## src/rtl/mem_arb_pkg.sv

```systemverilog
// Shared types and constants for the program/data memory port arbiter.
package mem_arb_pkg;

  localparam int DEF_AW           = 8;
  localparam int DEF_DW           = 8;
  localparam int DEF_STARVE_LIMIT = 4;
  localparam int STARVE_W         = 4;

  localparam logic PORT_CPU = 1'b0;
  localparam logic PORT_DBG = 1'b1;

  typedef enum logic {
    OWN_NORMAL = 1'b0,
    OWN_LOCKED = 1'b1
  } owner_e;

endpackage

```

## src/rtl/mem_port_arbiter_if.sv

```systemverilog
// Bundle of the CPU port, DBG port and memory-side signals around the arbiter.
// The arbiter uses the slave view; the core, loader and memory form the master side.
interface mem_port_arbiter_if
  import mem_arb_pkg::*;
#(
  parameter int AW = DEF_AW,
  parameter int DW = DEF_DW
) ();

  logic          cpu_req;
  logic          cpu_we;
  logic [AW-1:0] cpu_addr;
  logic [DW-1:0] cpu_wdata;
  logic          cpu_gnt;
  logic          cpu_stall;
  logic          cpu_rvalid;
  logic [DW-1:0] cpu_rdata;

  logic          dbg_req;
  logic          dbg_we;
  logic [AW-1:0] dbg_addr;
  logic [DW-1:0] dbg_wdata;
  logic          dbg_gnt;
  logic          dbg_rvalid;
  logic [DW-1:0] dbg_rdata;
  logic          dbg_lock;
  logic          dbg_locked;

  logic          mem_re;
  logic          mem_we;
  logic [AW-1:0] mem_addr;
  logic [DW-1:0] mem_wdata;
  logic [DW-1:0] mem_rdata;

  modport slave (
    input  cpu_req, cpu_we, cpu_addr, cpu_wdata,
    output cpu_gnt, cpu_stall, cpu_rvalid, cpu_rdata,
    input  dbg_req, dbg_we, dbg_addr, dbg_wdata, dbg_lock,
    output dbg_gnt, dbg_rvalid, dbg_rdata, dbg_locked,
    output mem_re, mem_we, mem_addr, mem_wdata,
    input  mem_rdata
  );

  modport master (
    output cpu_req, cpu_we, cpu_addr, cpu_wdata,
    input  cpu_gnt, cpu_stall, cpu_rvalid, cpu_rdata,
    output dbg_req, dbg_we, dbg_addr, dbg_wdata, dbg_lock,
    input  dbg_gnt, dbg_rvalid, dbg_rdata, dbg_locked,
    input  mem_re, mem_we, mem_addr, mem_wdata,
    output mem_rdata
  );

endinterface

```

## src/rtl/mem_arb_starve_ctr.sv

```systemverilog
// Saturating count of consecutive CPU wins while DBG is waiting; limit_hit_o
// tells the arbiter to let DBG through on the next contested cycle.
module mem_arb_starve_ctr
  import mem_arb_pkg::*;
#(
  parameter int LIMIT = DEF_STARVE_LIMIT
) (
  input  logic clock,
  input  logic reset,
  input  logic inc_i,
  input  logic clr_i,
  output logic limit_hit_o
);

  localparam logic [STARVE_W-1:0] LIMIT_V = STARVE_W'(LIMIT);

  logic [STARVE_W-1:0] cnt_q, cnt_d;

  always_comb begin
    cnt_d = cnt_q;
    if (clr_i) begin
      cnt_d = '0;
    end else if (inc_i && (cnt_q != LIMIT_V)) begin
      cnt_d = cnt_q + STARVE_W'(1);
    end
  end

  // reset is active-low
  always_ff @(posedge clock or negedge reset) begin
    if (!reset) begin
      cnt_q <= '0;
    end else begin
      cnt_q <= cnt_d;
    end
  end

  assign limit_hit_o = (cnt_q == LIMIT_V);

endmodule

```

## src/rtl/mem_port_arbiter.sv

```systemverilog
// Single-ported memory arbiter between the core FSM (CPU) and the debug/loader
// port (DBG): zero-latency grant, one-cycle read return, DBG lock and anti-starvation.
module mem_port_arbiter
  import mem_arb_pkg::*;
#(
  parameter int AW           = DEF_AW,
  parameter int DW           = DEF_DW,
  parameter int STARVE_LIMIT = DEF_STARVE_LIMIT
) (
  input  logic               clock,
  input  logic               reset,
  mem_port_arbiter_if.slave  bus
);

  owner_e        owner_q, owner_d;
  logic          rdValid_q, rdValid_d;
  logic          rdOwner_q, rdOwner_d;
  logic          cpuGnt, dbgGnt;
  logic          starveHit;
  logic          cpuRvalid, dbgRvalid;
  logic          memRe, memWe;
  logic [AW-1:0] addrSel;
  logic [DW-1:0] wdataSel;

  mem_arb_starve_ctr #(
    .LIMIT       (STARVE_LIMIT)
  ) u_starve (
    .clock       (clock),
    .reset       (reset),
    .inc_i       (cpuGnt & bus.dbg_req),
    .clr_i       (dbgGnt | ~bus.dbg_req),
    .limit_hit_o (starveHit)
  );

  // reset is active-low; a pending read is dropped so nothing returns after release
  always_ff @(posedge clock or negedge reset) begin
    if (!reset) begin
      owner_q   <= OWN_NORMAL;
      rdValid_q <= 1'b0;
      rdOwner_q <= PORT_CPU;
    end else begin
      owner_q   <= owner_d;
      rdValid_q <= rdValid_d;
      rdOwner_q <= rdOwner_d;
    end
  end

  always_comb begin
    owner_d = owner_q;
    case (owner_q)
      OWN_NORMAL: if (dbgGnt && bus.dbg_lock) owner_d = OWN_LOCKED;
      OWN_LOCKED: if (!bus.dbg_lock)          owner_d = OWN_NORMAL;
      default:                                owner_d = OWN_NORMAL;
    endcase
    rdValid_d = (cpuGnt && !bus.cpu_we) || (dbgGnt && !bus.dbg_we);
    rdOwner_d = dbgGnt ? PORT_DBG : PORT_CPU;
  end

  // CPU wins contention unless DBG has been starved up to the limit
  always_comb begin
    cpuGnt = 1'b0;
    dbgGnt = 1'b0;
    case (owner_q)
      OWN_LOCKED: dbgGnt = bus.dbg_req;
      default: begin
        dbgGnt = bus.dbg_req && (!bus.cpu_req || starveHit);
        cpuGnt = bus.cpu_req && !dbgGnt;
      end
    endcase
  end

  always_comb begin
    memRe    = 1'b0;
    memWe    = 1'b0;
    addrSel  = '0;
    wdataSel = '0;
    if (cpuGnt) begin
      memRe    = !bus.cpu_we;
      memWe    = bus.cpu_we;
      addrSel  = bus.cpu_addr;
      wdataSel = bus.cpu_wdata;
    end else if (dbgGnt) begin
      memRe    = !bus.dbg_we;
      memWe    = bus.dbg_we;
      addrSel  = bus.dbg_addr;
      wdataSel = bus.dbg_wdata;
    end
  end

  assign cpuRvalid = rdValid_q && (rdOwner_q == PORT_CPU);
  assign dbgRvalid = rdValid_q && (rdOwner_q == PORT_DBG);

  assign bus.cpu_gnt    = cpuGnt;
  assign bus.cpu_stall  = bus.cpu_req && !cpuGnt;
  assign bus.cpu_rvalid = cpuRvalid;
  assign bus.cpu_rdata  = cpuRvalid ? bus.mem_rdata : '0;
  assign bus.dbg_gnt    = dbgGnt;
  assign bus.dbg_rvalid = dbgRvalid;
  assign bus.dbg_rdata  = dbgRvalid ? bus.mem_rdata : '0;
  assign bus.dbg_locked = (owner_q == OWN_LOCKED);
  assign bus.mem_re     = memRe;
  assign bus.mem_we     = memWe;
  assign bus.mem_addr   = addrSel;
  assign bus.mem_wdata  = wdataSel;

endmodule

```

## src/flat_wrapper.sv

```systemverilog
// flat-port wrapper written by rule: the top's interface ports become plain ports
module mem_port_arbiter_flat import mem_arb_pkg::*;
#(
  parameter int AW           = DEF_AW,
  parameter int DW           = DEF_DW,
  parameter int STARVE_LIMIT = DEF_STARVE_LIMIT
)
  (clock, reset, bus_cpu_req, bus_cpu_we, bus_cpu_addr, bus_cpu_wdata, bus_cpu_gnt, bus_cpu_stall, bus_cpu_rvalid, bus_cpu_rdata, bus_dbg_req, bus_dbg_we, bus_dbg_addr, bus_dbg_wdata, bus_dbg_lock, bus_dbg_gnt, bus_dbg_rvalid, bus_dbg_rdata, bus_dbg_locked, bus_mem_re, bus_mem_we, bus_mem_addr, bus_mem_wdata, bus_mem_rdata);
  mem_port_arbiter_if #(.AW(AW), .DW(DW)) bus_i ();
  input  logic clock;
  input  logic reset;
  input wire logic [$bits(bus_i.cpu_req)-1:0] bus_cpu_req;
  input wire logic [$bits(bus_i.cpu_we)-1:0] bus_cpu_we;
  input wire logic [$bits(bus_i.cpu_addr)-1:0] bus_cpu_addr;
  input wire logic [$bits(bus_i.cpu_wdata)-1:0] bus_cpu_wdata;
  output wire logic [$bits(bus_i.cpu_gnt)-1:0] bus_cpu_gnt;
  output wire logic [$bits(bus_i.cpu_stall)-1:0] bus_cpu_stall;
  output wire logic [$bits(bus_i.cpu_rvalid)-1:0] bus_cpu_rvalid;
  output wire logic [$bits(bus_i.cpu_rdata)-1:0] bus_cpu_rdata;
  input wire logic [$bits(bus_i.dbg_req)-1:0] bus_dbg_req;
  input wire logic [$bits(bus_i.dbg_we)-1:0] bus_dbg_we;
  input wire logic [$bits(bus_i.dbg_addr)-1:0] bus_dbg_addr;
  input wire logic [$bits(bus_i.dbg_wdata)-1:0] bus_dbg_wdata;
  input wire logic [$bits(bus_i.dbg_lock)-1:0] bus_dbg_lock;
  output wire logic [$bits(bus_i.dbg_gnt)-1:0] bus_dbg_gnt;
  output wire logic [$bits(bus_i.dbg_rvalid)-1:0] bus_dbg_rvalid;
  output wire logic [$bits(bus_i.dbg_rdata)-1:0] bus_dbg_rdata;
  output wire logic [$bits(bus_i.dbg_locked)-1:0] bus_dbg_locked;
  output wire logic [$bits(bus_i.mem_re)-1:0] bus_mem_re;
  output wire logic [$bits(bus_i.mem_we)-1:0] bus_mem_we;
  output wire logic [$bits(bus_i.mem_addr)-1:0] bus_mem_addr;
  output wire logic [$bits(bus_i.mem_wdata)-1:0] bus_mem_wdata;
  input wire logic [$bits(bus_i.mem_rdata)-1:0] bus_mem_rdata;
  assign bus_i.cpu_req = bus_cpu_req;
  assign bus_i.cpu_we = bus_cpu_we;
  assign bus_i.cpu_addr = bus_cpu_addr;
  assign bus_i.cpu_wdata = bus_cpu_wdata;
  assign bus_cpu_gnt = bus_i.cpu_gnt;
  assign bus_cpu_stall = bus_i.cpu_stall;
  assign bus_cpu_rvalid = bus_i.cpu_rvalid;
  assign bus_cpu_rdata = bus_i.cpu_rdata;
  assign bus_i.dbg_req = bus_dbg_req;
  assign bus_i.dbg_we = bus_dbg_we;
  assign bus_i.dbg_addr = bus_dbg_addr;
  assign bus_i.dbg_wdata = bus_dbg_wdata;
  assign bus_i.dbg_lock = bus_dbg_lock;
  assign bus_dbg_gnt = bus_i.dbg_gnt;
  assign bus_dbg_rvalid = bus_i.dbg_rvalid;
  assign bus_dbg_rdata = bus_i.dbg_rdata;
  assign bus_dbg_locked = bus_i.dbg_locked;
  assign bus_mem_re = bus_i.mem_re;
  assign bus_mem_we = bus_i.mem_we;
  assign bus_mem_addr = bus_i.mem_addr;
  assign bus_mem_wdata = bus_i.mem_wdata;
  assign bus_i.mem_rdata = bus_mem_rdata;
  mem_port_arbiter #(.AW(AW), .DW(DW), .STARVE_LIMIT(STARVE_LIMIT)) u_core (.clock(clock), .reset(reset), .bus(bus_i));
endmodule
```

## config.mk

```make
export PLATFORM = ihp-sg13g2
export DESIGN_NAME = mem_port_arbiter_flat
export DESIGN_NICKNAME = d
export VERILOG_FILES = /design/src/rtl/mem_arb_pkg.sv /design/src/rtl/mem_port_arbiter_if.sv /design/src/rtl/mem_arb_starve_ctr.sv /design/src/rtl/mem_port_arbiter.sv /design/src/flat_wrapper.sv
export SDC_FILE = /design/constraint.sdc
export NUM_CORES = 1
export LEC_CHECK = 0
export BUFFER_PORTS_ARGS = -buffer_cell sg13g2_buf_1
export CAP_MARGIN = 5
export CORE_AREA = 18 18 81 84
export CTS_CLUSTER_SIZE = 5
export DETAILED_ROUTE_END_ITERATION = 7
export DIE_AREA = 0 0 99 102
export HOLD_SLACK_MARGIN = 0.06
export PLACE_DENSITY_LB_ADDON = 0.3
export SLEW_MARGIN = 20
export SYNTH_ARGS = -nofsm -noshare
export SYNTH_HDL_FRONTEND = slang
export SYNTH_HIERARCHICAL = 1
export SYNTH_SLANG_ARGS = --single-unit
```

## constraint.sdc

```tcl
create_clock -name clock -period 1.5 [get_ports clock]
set_clock_uncertainty 0.05 [all_clocks]
set_input_delay 0.225 -clock clock [delete_from_list [all_inputs] [get_ports clock]]
set_output_delay 0.225 -clock clock [all_outputs]
set_load 0.05 [all_outputs]
```

-- Word level (Yosys, flattened, before mapping)
Index checks and enable logic that the tools add are counted.
- bits of input ports: 47
- bits in registers: 7
- reduce and logical (&&, ||, !) cells: 17
- bitwise gates (word level): 5
- multiplexer cells: 18
- equal/unequal tests: 2
- $add $sub $neg: 1
- operators with widths (operator ; number):
    $mux 8 ; 6
    $logic_and 1x1->1 ; 9
    $mux 1 ; 9
    $mux 4 ; 2
    $logic_not 1->1 ; 5
    $add 4x1->4 const B ; 1
    $eq 4x3->1 const B ; 1
    $ne 4x3->1 const B ; 1
    $not 1->1 ; 3
    $logic_or 1x1->1 ; 2
    $pmux 1 s2 ; 1
    $reduce_bool 2->1 ; 1
    $and 1x1->1 ; 1
    $or 1x1->1 ; 1

-- Longest topological paths before layout
Gate-level depths: netlist of run 1.
- depth after elaboration: 10
- depth in mapped cells: 8
- mapped depth without buffers: 8

-- Modules after synthesis
Netlist of run 1, hierarchy kept.
- modules (own cells, without submodules) (module ; area an instance (µm²) ; cells an instance ; instances):
    mem_port_arbiter ; 961.6 ; 93 ; 1
    mem_arb_starve_ctr ; 344.7 ; 19 ; 1

-- Worst setup path before layout of run 1
Ideal clock, no wire load.
- path type: reg2out
- start point: reg u_core.u_starve.cnt_q[1]
- end point: out bus_mem_addr[0]
- stages on the path, launching flop included: 8
- slack: -0.017 ns
- path buffers: 2
- arrival time: 1.242 ns
- path through: dfrbpq_1 -> nand2b_1 -> nor3_1 -> nand2b_2 -> o21ai_1 -> buf_4 -> buf_16 -> o21ai_1
- cells in the longest elaborated chain, start to end: 7
- ends and longest elaborated chain (item ; line ; RTL):
    start, declared ; mem_arb_starve_ctr.sv:17 ; logic [STARVE_W-1:0] cnt_q, cnt_d;
    start signal, assigned ; mem_arb_starve_ctr.sv:33 ; cnt_q <= cnt_d;
    $eq 4x3->1 (*) ; mem_arb_starve_ctr.sv:37 ; assign limit_hit_o = (cnt_q == LIMIT_V);
    via u_core.starveHit ; mem_port_arbiter.sv:19 ; logic starveHit;
    $logic_or 1x1->1 (*) ; mem_port_arbiter.sv:66 ; dbgGnt = bus.dbg_req && (!bus.cpu_req || starveHit);
    $logic_and 1x1->1 (*) ; mem_port_arbiter.sv:66 ;
    $logic_not 1->1 ; mem_port_arbiter.sv:67 ; cpuGnt = bus.cpu_req && !dbgGnt;
    $logic_and 1x1->1 ; mem_port_arbiter.sv:67 ;
    $mux 1 ; mem_port_arbiter.sv:63 ; case (owner_q)
    $mux 8 (*) ; mem_port_arbiter.sv:77 ; if (cpuGnt) begin
    end, declared ; flat_wrapper.sv:31 ; output wire logic [$bits(bus_i.mem_addr)-1:0] bus_mem_addr;
The timed path passes the listed nets; every way through them passes the cells marked *.

-- Worst setup path in the final report of run 1
- start point: reg u_core.u_starve.cnt_q[1]
- end point: out bus_mem_re
- cells in the longest elaborated chain, start to end: 7
- ends and longest elaborated chain (item ; line ; RTL):
    $eq 4x3->1 (*) ; mem_arb_starve_ctr.sv:37 ;
    via u_core.starveHit ; mem_port_arbiter.sv:19 ;
    $logic_or 1x1->1 (*) ; mem_port_arbiter.sv:66 ;
    $logic_and 1x1->1 (*) ; mem_port_arbiter.sv:66 ;
    $logic_not 1->1 ; mem_port_arbiter.sv:67 ;
    $logic_and 1x1->1 ; mem_port_arbiter.sv:67 ;
    $mux 1 ; mem_port_arbiter.sv:63 ;
    $mux 1 (*) ; mem_port_arbiter.sv:77 ;
    end, declared ; flat_wrapper.sv:29 ; output wire logic [$bits(bus_i.mem_re)-1:0] bus_mem_re;
Marks and branches as above.

==> results.md, run 1 <==
- Status: finished, violations left
- Violated checks: negative setup slack
- Most common cell after layout, fill and taps aside: buf_1
- Worst setup margin: -0.0316 ns
- Largest net degree at the start of global routing: 9
- Reg2reg start: u_core/u_starve/cnt_q[1]
- DRC: 0
- Final Critical Period: 1.53 ns
- Final setup viols: 13
- Pwr dens: 284 mW/mm2
- Yosys Warn Count: 5
- Crit path launch type: register
- Num CTS Buffers: 3
- Clock share of power: 12.2%
- First drt pass iteration count: 4
- Register-to-register path setup slack: 0.18 ns
- Hold_sp: bus_dbg_lock
- Hold Slack: 0.163 ns
- CTS tree: done
- Post-Route WL: 4.92 mm
- Combinational Power Share: 49.3%
- Commonest cells after routing, fill and taps aside: buf_1, o21ai_1, inv_1, and2_1
- Remaining Overflow, GRT: 0
- Worst-Margin Slew: 0.232 ns
- Initial antenna violation count: 0
- Slew Limit Fails: 0
- Final ANT Viol Nets: 0
- Antenna cell count: 0
- Syn nets: 159
- Req. time, crit path: 1.22 ns
- Core ar.: 0.00401 mm2
- NetSw: 242 uW
- CTS sink count: 7
- Initial core utilization: 32.6%
- Max_slew headroom: 90.8%
- Boundary Pins: 87
- Fraction of synthesized area in multiplexers: 0%
- Mean Syn Cell Area: 11.7 um2
- Crit path max fanout: 4
- Unrepaired setup endpoints after global routing: true
- Max-fanout violation count: 0
- Sequential share of power: 38.5%
- First-pass GRT wire length: 7.16 mm
- Crit Path Class: reg2out
- Crit. End Element: primary output
- Hold-fix buffers, CTS: 0
- CTS root buf: buf_2
- Post-synthesis sequential area ratio: 26.3%
- Layout cell share with drive strength beyond 1: 17.0%
- Cell variety after synth: 23
- Mapped cell area: 0.00131 mm2
- Clock Path Buffers: 2
- Largest family of logic cells by synthesized area: simple AND/OR/NAND/NOR gates
- Total power: 682 uW
- CTS clk-pin slew, worst paths: 0.05 ns
- Fill cell count: 237
- Finished Core Util: 59.9%
- H-tree levels: 1
- Post-synthesis simple-gate area fraction: 38.8%
- RD Place Congestion: 0.615
- Die width: 99 um
- Post-DP HPWL: 4.17 mm
- Worst slack, placed: 0.0307 ns
- Int Power: 440 uW
- Compound-cell area share of the yosys netlist: 16.0%
- DRT iter0 DRCs: 49
- Vias per Instance: 4.84
- LEAKAGE: 0.119 uW
- Max_cap viols: 0
- Num rows: 17
- IO buf count: 86
- TNS Setup: -0.148 ns
- Worst Hold Depth: 2
- Hold Path End: u_core/bus.dbg_locked
- Tap cells: 0
- Routed WL per cell: 22.0 um
- Vias in the first global route: 1026
- Fin nets: 272
- Hold Path Class: in2reg
- Max Freq: 653 MHz
- Worst-Skew Late Latency: 0.15 ns
- Reg2Reg Depth: 10
- Worst VDD drop: 1.24 mV
- Post-synthesis xor/xnor area fraction: 3.33%
- Critical R2R Capture: u_core/u_starve/cnt_q[2]
- Post-synthesis cell count: 112
- Fin crit share: 102%
- Area Growth Syn to Fin: 83.7%
- Final Hold Fails: 0
- Die Y: 102 um
- Register bit total from synthesis: 7
- Switch share: 35.5%
- GRT Total Usage: 6.42%
- Arrival time worst endpoint: 1.26 ns
- Vias post-DR: 1085
- Die area: 0.0101 mm2
power by group through the flow:
stage | Combinational, uW | Sequential (uW) | Clock (uW)
3_3_place_gp | 314 | 265 | 0
3_5_place_dp | 318 | 265 | 0
4_1_cts | 327 | 262 | 84.8
6_report | 336 | 262 | 83.4
2_1_floorplan | 181 | 268 | 0
5_1_grt | 355 | 262 | 94.3
how the worst max path moves through the flow:
stage / start / to / cells past startpoint
6_report: u_core/u_starve/cnt_q[1] / bus_mem_re / 8
5_1_grt: u_core/u_starve/cnt_q[1] / bus_mem_addr[3] / 8
4_1_cts: u_core/u_starve/cnt_q[1] / bus_mem_wdata[7] / 8
3_5_place_dp: u_core/u_starve/cnt_q[1] / bus_mem_wdata[4] / 8
3_3_place_gp: u_core/u_starve/cnt_q[1] / bus_mem_wdata[4] / 8
2_1_floorplan: u_core/u_starve/cnt_q[1] / bus_mem_addr[0] / 7
cells in the mapped netlist:
cell / count / area share (%)
nand2b_2: 1 / 1.1
buf_2: 1 / 0.69
dfrbpq_1: 7 / 26
xnor2_1: 1 / 1.1
o21ai_1: 20 / 14
nor3_1: 1 / 0.69
nand3_1: 18 / 13
nand4_1: 1 / 0.83
nand3b_1: 1 / 0.97
nor2b_2: 1 / 0.97
nor2_1: 3 / 1.7
nand2_1: 2 / 1.1
nand2b_1: 2 / 1.4
inv_1: 18 / 7.5
buf_1: 2 / 1.1
xor2_1: 2 / 2.2
and2_1: 19 / 13
buf_8: 1 / 1.8
nor2b_1: 5 / 3.5
buf_16: 1 / 3.5
a21oi_1: 3 / 2.1
nand2_2: 1 / 0.83
buf_4: 1 / 1.1
sequential cells by signal, summed over array words and instances (netlist names):
register               cells
u_core/bus.dbg_locked      1
u_core/rdOwner_q           1
u_core/rdValid_q           1
u_core/u_starve/cnt_q      4
per-stage QoR:
step                      cells  instance area (um2)
after CTS                   218                 2320
after global routing        224                 2400
after global placement      204                 2190
after floorplan             112                 1310
final                       224                 2400
after detailed placement    204                 2190
area by class of cell:
cell class | instances | area (um2) | share of cell area, %
Clock buffer | 3 | 27.2 | 1.13
Clock inverter | 1 | 5.44 | 0.227
Inverter | 18 | 98.0 | 4.08
Multi-Input combinational cell | 81 | 766 | 31.9
Sequential cell | 7 | 347 | 14.4
Timing Repair Buffer | 114 | 1160 | 48.2
cell families after synthesis:
logic type             count (synthesis)
flip-flops                             7
buffers and inverters                 24
AO/OA/AOI/OAI                         23
AND/OR/NAND/NOR                       55
XOR/XNOR                               3
timing repair:
item | 4_1_cts | 5_1_grt
setup buffers | 10 | 6
gates resized for setup | 7 | 11
pin swaps | 5 | 7
endpoints found under the setup margin | 19 | 19
endpoints found under the hold margin | 0 | 0
routing by layer:
layer	global-route usage [%]	routed length [um]
Metal5	0	0
Metal4	0	95
Metal3	9.33	2070
Metal2	17.2	2750
critical path, stage by stage (launching register included):
cell      delay, ns
dfrbpq_2       0.19
nand2b_1       0.13
nor3_2         0.11
nand2b_2       0.12
o21ai_1        0.08
buf_2          0.11
buf_2          0.08
o21ai_1        0.15
buf_8          0.13
No activity file was read; power rests on OpenSTA's default activity.
==> run 2, diff against run 1 <==
--- a/config.mk
+++ b/config.mk
@@ -5,6 +5,7 @@
 export SDC_FILE = /design/constraint.sdc
 export NUM_CORES = 1
 export LEC_CHECK = 0
+export ABC_AREA = 1
 export BUFFER_PORTS_ARGS = -buffer_cell sg13g2_buf_1
 export CAP_MARGIN = 5
 export CORE_AREA = 18 18 81 84
==> run 2 against run 1 <==
Compared with the run above: the flow now finishes without violations; design area increased by 0.15%; wire length decreased by 9.4%; synthesized cell count increased by 11%; global-route usage decreased by 0.29 points; register-to-register slack improved by 0.03 ns; worst hold slack improved by 0.0022 ns; sequential power about the same; via count decreased by 6.8%; combinational power increased by 6.8%; first-iteration DRC count decreased by 2.0%; cell count decreased by 0.45%; clock-buffer cell count unchanged.
==> results.md, run 2 <==
- Status: complete, no violations
- Mapped cell area: 0.00136 mm2
- Most common cell in the netlist: nand2_2
- Max_cap viols: 0
- Crit path launch type: register
- Crit-path cells: nor4_2, buf_2, a21oi_2, buf_2, nand2_1, nand2_1, buf_8
- Area leader, netlist: dfrbpq_1
- Remaining Overflow, GRT: 0
- Register-to-register path setup slack: 0.21 ns
- Critical R2R Capture: u_core/u_starve/cnt_q[0]
- Metal4 wire length: 25 um
- Vias in the first global route: 1097
- Top reg by flops: u_core/u_starve/cnt_q
- Hold Path Class: in2reg
- CTS tree: done
- DRC: 0
- Worst-Margin Slew: 0.232 ns
- Layout cell share with drive strength beyond 1: 25.1%
- Post-Route WL: 4.46 mm
- Hold_sp: bus_dbg_lock
- Most Crowded Layer GR: Metal2
- GRT Total Usage: 6.13%
- LEAKAGE: 0.116 uW
- Worst slack, placed: 0.164 ns
- Initial antenna violation count: 0
- Final ANT Viol Nets: 0
- Reg2Reg Depth: 10
- Die Y: 102 um
- Hold Path End: u_core/bus.dbg_locked
- Final setup viols: 0
- Die area: 0.0101 mm2
- Crit-path max cell delay: 0.21 ns
- Clock Path Buffers: 2
- Num rows: 17
- Commonest cells after routing, fill and taps aside: buf_1, nand2_2, nand2_1
- Largest net degree at the start of global routing: 9
- Ys flop type: dfrbpq_1
- Final Hold Fails: 0
- H-tree levels: 1
- Crit path max fanout: 6
- Slew Limit Fails: 0
- Most common cell after layout, fill and taps aside: buf_1
- Commonest cells in the netlist: nand2_2, nand2_1, nand3_1
- Worst setup margin: 0.128 ns
- Max Freq: 729 MHz
- Routed Metal2 length: 2.30 mm
- Yosys Warn Count: 5
- Post-synthesis sequential area ratio: 25.3%
- Share of the synthesized area in the top cell type: 25.3%
- Max-fanout violation count: 0
- Grt Metal3 use: 10.5%
- CP max-delay cell: dfrbpq_2
- Register bit total from synthesis: 7
- Vias per Instance: 4.53
- First drt pass iteration count: 4
- Fin crit share: 91.5%
- Crit. End Element: primary output
- Metal3 WL post-DR: 2.13 mm
- Pwr dens: 293 mW/mm2
- DRT iter0 DRCs: 48
- Die width: 99 um
- Antenna cell count: 0
- Max reg flops: 4
- Metal2 Track Usage GR: 14.4%
- Post-synthesis cell count: 124
- IO buf count: 86
- Crit Path Class: reg2out
- CTS sink count: 7
- Worst VDD drop: 2.00 mV
- Post-DP HPWL: 4.00 mm
- First-pass GRT wire length: 6.83 mm
- Num CTS Buffers: 3
- Area Growth Syn to Fin: 77.4%
- Req. time, crit path: 1.22 ns
- Max_slew headroom: 90.7%
- Cell variety after synth: 20
- Vias post-DR: 1011
- Arrival time worst endpoint: 1.10 ns
- Fin nets: 271
- Syn nets: 171
- Mean Syn Cell Area: 10.9 um2
- Finished Core Util: 60.0%
- Final Critical Period: 1.37 ns
- Tap cells: 0
- Routing usage on Metal4: 0%
- Top area cells in the synthesized netlist: dfrbpq_1, nand2_2, nand3_1
- CTS root buf: buf_2
- Worst-Skew Late Latency: 0.15 ns
- Routed WL per cell: 20.0 um
- CTS clk-pin slew, worst paths: 0.05 ns
- Core ar.: 0.00401 mm2
- Initial core utilization: 33.8%
- RD Place Congestion: 0.569
- Boundary Pins: 87
- Worst Hold Depth: 3
- Reg2reg start: u_core/u_starve/cnt_q[1]
-- run 2: cell types whose count changed in the layout (fill, tap and decap cells not counted), moves of 2 or more --
| cell | before | now |
|---|---|---|
| and2_1 | 19 | 0 |
| buf_1 | 85 | 76 |
| buf_2 | 11 | 6 |
| nand2_1 | 2 | 20 |
| nand2_2 | 1 | 21 |
| nor2_1 | 3 | 17 |
| nor2b_1 | 5 | 3 |
| o21ai_1 | 20 | 2 |
| xor2_1 | 2 | 0 |
-- run 2: repair_timing --
item,in CTS,in global routing
pin swaps,0,1
setup buffers,0,5
hold buffers,0,0
endpoints found under the hold margin,0,0
endpoints found under the setup margin,5,21
resized for setup,2,6
gates cloned,0,0
-- run 2: layout make-up --
type                            count  area (um2)
Clock buffer                        3        27.2
Clock inverter                      1        5.44
Fill cell                         251        1610
Inverter                           18         111
Multi-Input combinational cell     94         858
Sequential cell                     7         347
Timing Repair Buffer              100        1060
-- run 2: layer usage --
metal / share of wire, % / up-vias
Metal5: 0 / -
Metal4: 0.56 / 0
Metal3: 48 / 10
Metal1: - / 587
Metal2: 52 / 414
-- run 2: kinds of logic (layout without fill, tap and decap cells) --
logic type      Yosys count  count (layout)  synth area share, %
simple gates             87              87                 57.4
buf+inv                  23             122                 12.2
compound gates            7               7                 5.09
flops                     7               7                 25.3
-- run 2: per-stage QoR --
stage               hold slack, ns  setup TNS [ns]  instance area, um2  total power, uW  std cells
floorplan                    0.234               0                1360              461        124
global placement             0.254               0                2300              619        214
detailed placement           0.261               0                2300              620        214
CTS                          0.161               0                2340              704        218
global route                 0.153        -0.00575                2400              738        223
finish                       0.165               0                2400              705        223
-- run 2: power by group --
part | internal (uW) | total (uW) | switching (uW)
registers | 259 | 263 | 3.67
logic | 145 | 359 | 214
clock network | 41.4 | 82.8 | 41.4
-- run 2: worst max-delay path by stage --
stage	slack, ns	start	end	cells past startpoint
2_1_floorplan	0.07	u_core/rdValid_q	bus_cpu_rdata[0]	3
3_3_place_gp	0.18	u_core/u_starve/cnt_q[0]	bus_mem_wdata[3]	7
3_5_place_dp	0.16	u_core/u_starve/cnt_q[0]	bus_mem_wdata[3]	7
4_1_cts	0.009	u_core/u_starve/cnt_q[0]	bus_mem_addr[6]	7
5_1_grt	-0.006	u_core/u_starve/cnt_q[1]	bus_mem_wdata[3]	7
6_report	0.13	u_core/u_starve/cnt_q[0]	bus_mem_wdata[1]	7
-- run 2: worst max-delay path, delay by kind of cell, from the launching register on --
| family | cells | cell delay (ns) |
|---|---|---|
| flops | 1 | 0.21 |
| simple gates | 3 | 0.29 |
| compound gates | 1 | 0.09 |
| buf+inv | 3 | 0.35 |
==> run 3, diff against run 2 <==
--- a/config.mk
+++ b/config.mk
@@ -9,6 +9,7 @@
 export BUFFER_PORTS_ARGS = -buffer_cell sg13g2_buf_1
 export CAP_MARGIN = 5
 export CORE_AREA = 18 18 81 84
+export CTS_BUF_LIST = sg13g2_buf_4
 export CTS_CLUSTER_SIZE = 5
 export DETAILED_ROUTE_END_ITERATION = 7
 export DIE_AREA = 0 0 99 102
==> run 3 against run 2 <==
Compared with the run above: total power grew 6.0%; flip-flop and latch count stayed put; clock-buffer cell count unchanged; combinational power is 1% higher; sequential power is essentially flat; design area is 1.9% higher; non-clock buffer count up 1; maximum frequency down 2.0%; worst hold slack got worse by 0.012 ns; largest cell class unchanged; critical endpoint is now bus_mem_wdata[7]; global-route usage about the same.
==> results.md, run 3 (synthesis results as in run 2) <==
- Status: complete, no violations
- Vias per Instance: 4.53
- Die width: 99 um
- Multi-input gate area in the final layout: 865 um2
- CTS sink count: 7
- CTS tree: done
- Crit path depth: 8
- Crit path max fanout: 5
- Top reg by flops: u_core/u_starve/cnt_q
- Metal3 WL post-DR: 2.13 mm
- Max_slew headroom: 90.8%
- Register Area: 345 um2
- Most common cell after layout, fill and taps aside: buf_1
- Layout cell share with drive strength beyond 1: 25.9%
- GRT Total Usage: 6.16%
- Crit-path max cell delay: 0.21 ns
- Final Hold Fails: 0
- Commonest cells after routing, fill and taps aside: buf_1, nand2_2, buf_8
- Initial antenna violation count: 0
- Reg2Reg Depth: 10
- First drt pass iteration count: 4
- RD Place Congestion: 0.569
- CTS root buf: buf_4
- DRC: 0
- Worst-Margin Slew: 0.231 ns
- Slew Limit Fails: 0
- Worst path bufs/invs: 4
- Pwr dens: 305 mW/mm2
- Num rows: 17
- Post-DP HPWL: 4.00 mm
- Num CTS Buffers: 3
- Fill cell count: 245
- Largest net degree at the start of global routing: 9
- Remaining Overflow, GRT: 0
- Initial core utilization: 33.8%
- IO buf count: 86
- Antenna cell count: 0
- Post-DP Area: 0.00230 mm2
- DRT iter0 DRCs: 61
- Final setup viols: 0
- CP most frequent cell: nand2_1
- Max-fanout violation count: 0
- Metal4 wire length: 34 um
- Post-Route WL: 4.48 mm
- Crit-path cells: inv_2, nor4_2, buf_2, a21oi_2, buf_1, nand2_1, nand2_1, buf_8
- Max reg flops: 4
- Final ANT Viol Nets: 0
- Final instance area: 0.00245 mm2
- Boundary Pins: 87
- Vias post-DR: 1015
- Routed WL per cell: 20.0 um
- Crit path launch type: register
- Req. time, crit path: 1.22 ns
- Unrepaired setup endpoints after global routing: true
- Fin crit share: 93.3%
- Max_cap viols: 0
- Worst-Skew Late Latency: 0.16 ns
- Worst Hold Depth: 3
- Worst VDD drop: 2.37 mV
- Hold Path Class: in2reg
- CTS clk-pin slew, worst paths: 0.04 ns
- Fin nets: 272
- Crit. End Element: primary output
- Vias in the first global route: 1090
- Arrival time worst endpoint: 1.12 ns
- Reg2reg start: u_core/u_starve/cnt_q[0]
- Die area: 0.0101 mm2
- Hold_sp: bus_dbg_lock
- Crit Path Class: reg2out
- Total power: 747 uW
- CP max-delay cell: dfrbpq_2
- Max Freq: 714 MHz
- CP top delay family: buffers and inverters
- Clock Path Buffers: 2
- Die Y: 102 um
- LEAKAGE: 0.115 uW
- First-pass GRT wire length: 6.80 mm
- Area Growth Syn to Fin: 80.7%
- Tap cells: 0
- Routed Metal2 length: 2.31 mm
- Crit path launch: u_core/u_starve/cnt_q[2]
- Core ar.: 0.00401 mm2
- H-tree levels: 1
- Final Critical Period: 1.40 ns
## run 3: stage by stage
stage | cells | setup TNS [ns] | hold slack, ns | setup slack, ns | utilization (%)
finish | 224 | 0 | 0.154 | 0.100 | 61.1
detailed placement | 214 | 0 | 0.261 | 0.164 | 57.5
global route | 224 | -0.297 | 0.145 | -0.0455 | 61.1
floorplan | 124 | 0 | 0.234 | 0.0715 | -
global placement | 214 | 0 | 0.254 | 0.179 | 57.5
CTS | 218 | 0 | 0.150 | 0.00263 | 58.9
## run 3: cell type report
type	instances	share of cell area (%)
timing repair buffer	101	44.0
multi-input combinational	94	35.3
sequential	7	14.1
inverter	18	4.59
clock inverter	1	0.222
clock buffer	3	1.78
## run 3: worst paths after layout
| check | to | slack [ns] |
|---|---|---|
| worst max-delay path | bus_mem_wdata[7] | 0.10 |
| worst min register to register | u_core/u_starve/cnt_q[1] | 0.28 |
| min in group asynchronous | u_core/u_starve/cnt_q[2] | 0.33 |
| worst max register to register | u_core/u_starve/cnt_q[0] | 0.21 |
| worst min-delay path | u_core/bus.dbg_locked | 0.15 |
| max in group asynchronous | u_core/bus.dbg_locked | 1.05 |
## run 3: repair_timing
| action | CTS | global route |
|---|---|---|
| gates resized for setup | 2 | 9 |
| hold buffers | 0 | 0 |
| endpoints found under the setup margin | 12 | 21 |
| pin swaps | 0 | 4 |
| setup buffers | 0 | 6 |
## run 3: report_power, final
| part | internal [uW] | switching, uW |
|---|---|---|
| clock network | 75.0 | 45.6 |
| registers | 260 | 3.67 |
| logic | 148 | 215 |
## run 3: tightest hold or removal path, stage by stage
cell,delay (ns)
buf_1,0.05
inv_1,0.03
a21oi_1,0.03
## run 3: routing by layer
layer	vias to the layer above	global-route usage (%)	share of wire [%]
Metal4	0	0	0.76
Metal5	-	0	0
Metal1	591	-	-
Metal2	412	14.5	52
Metal3	12	10.5	48
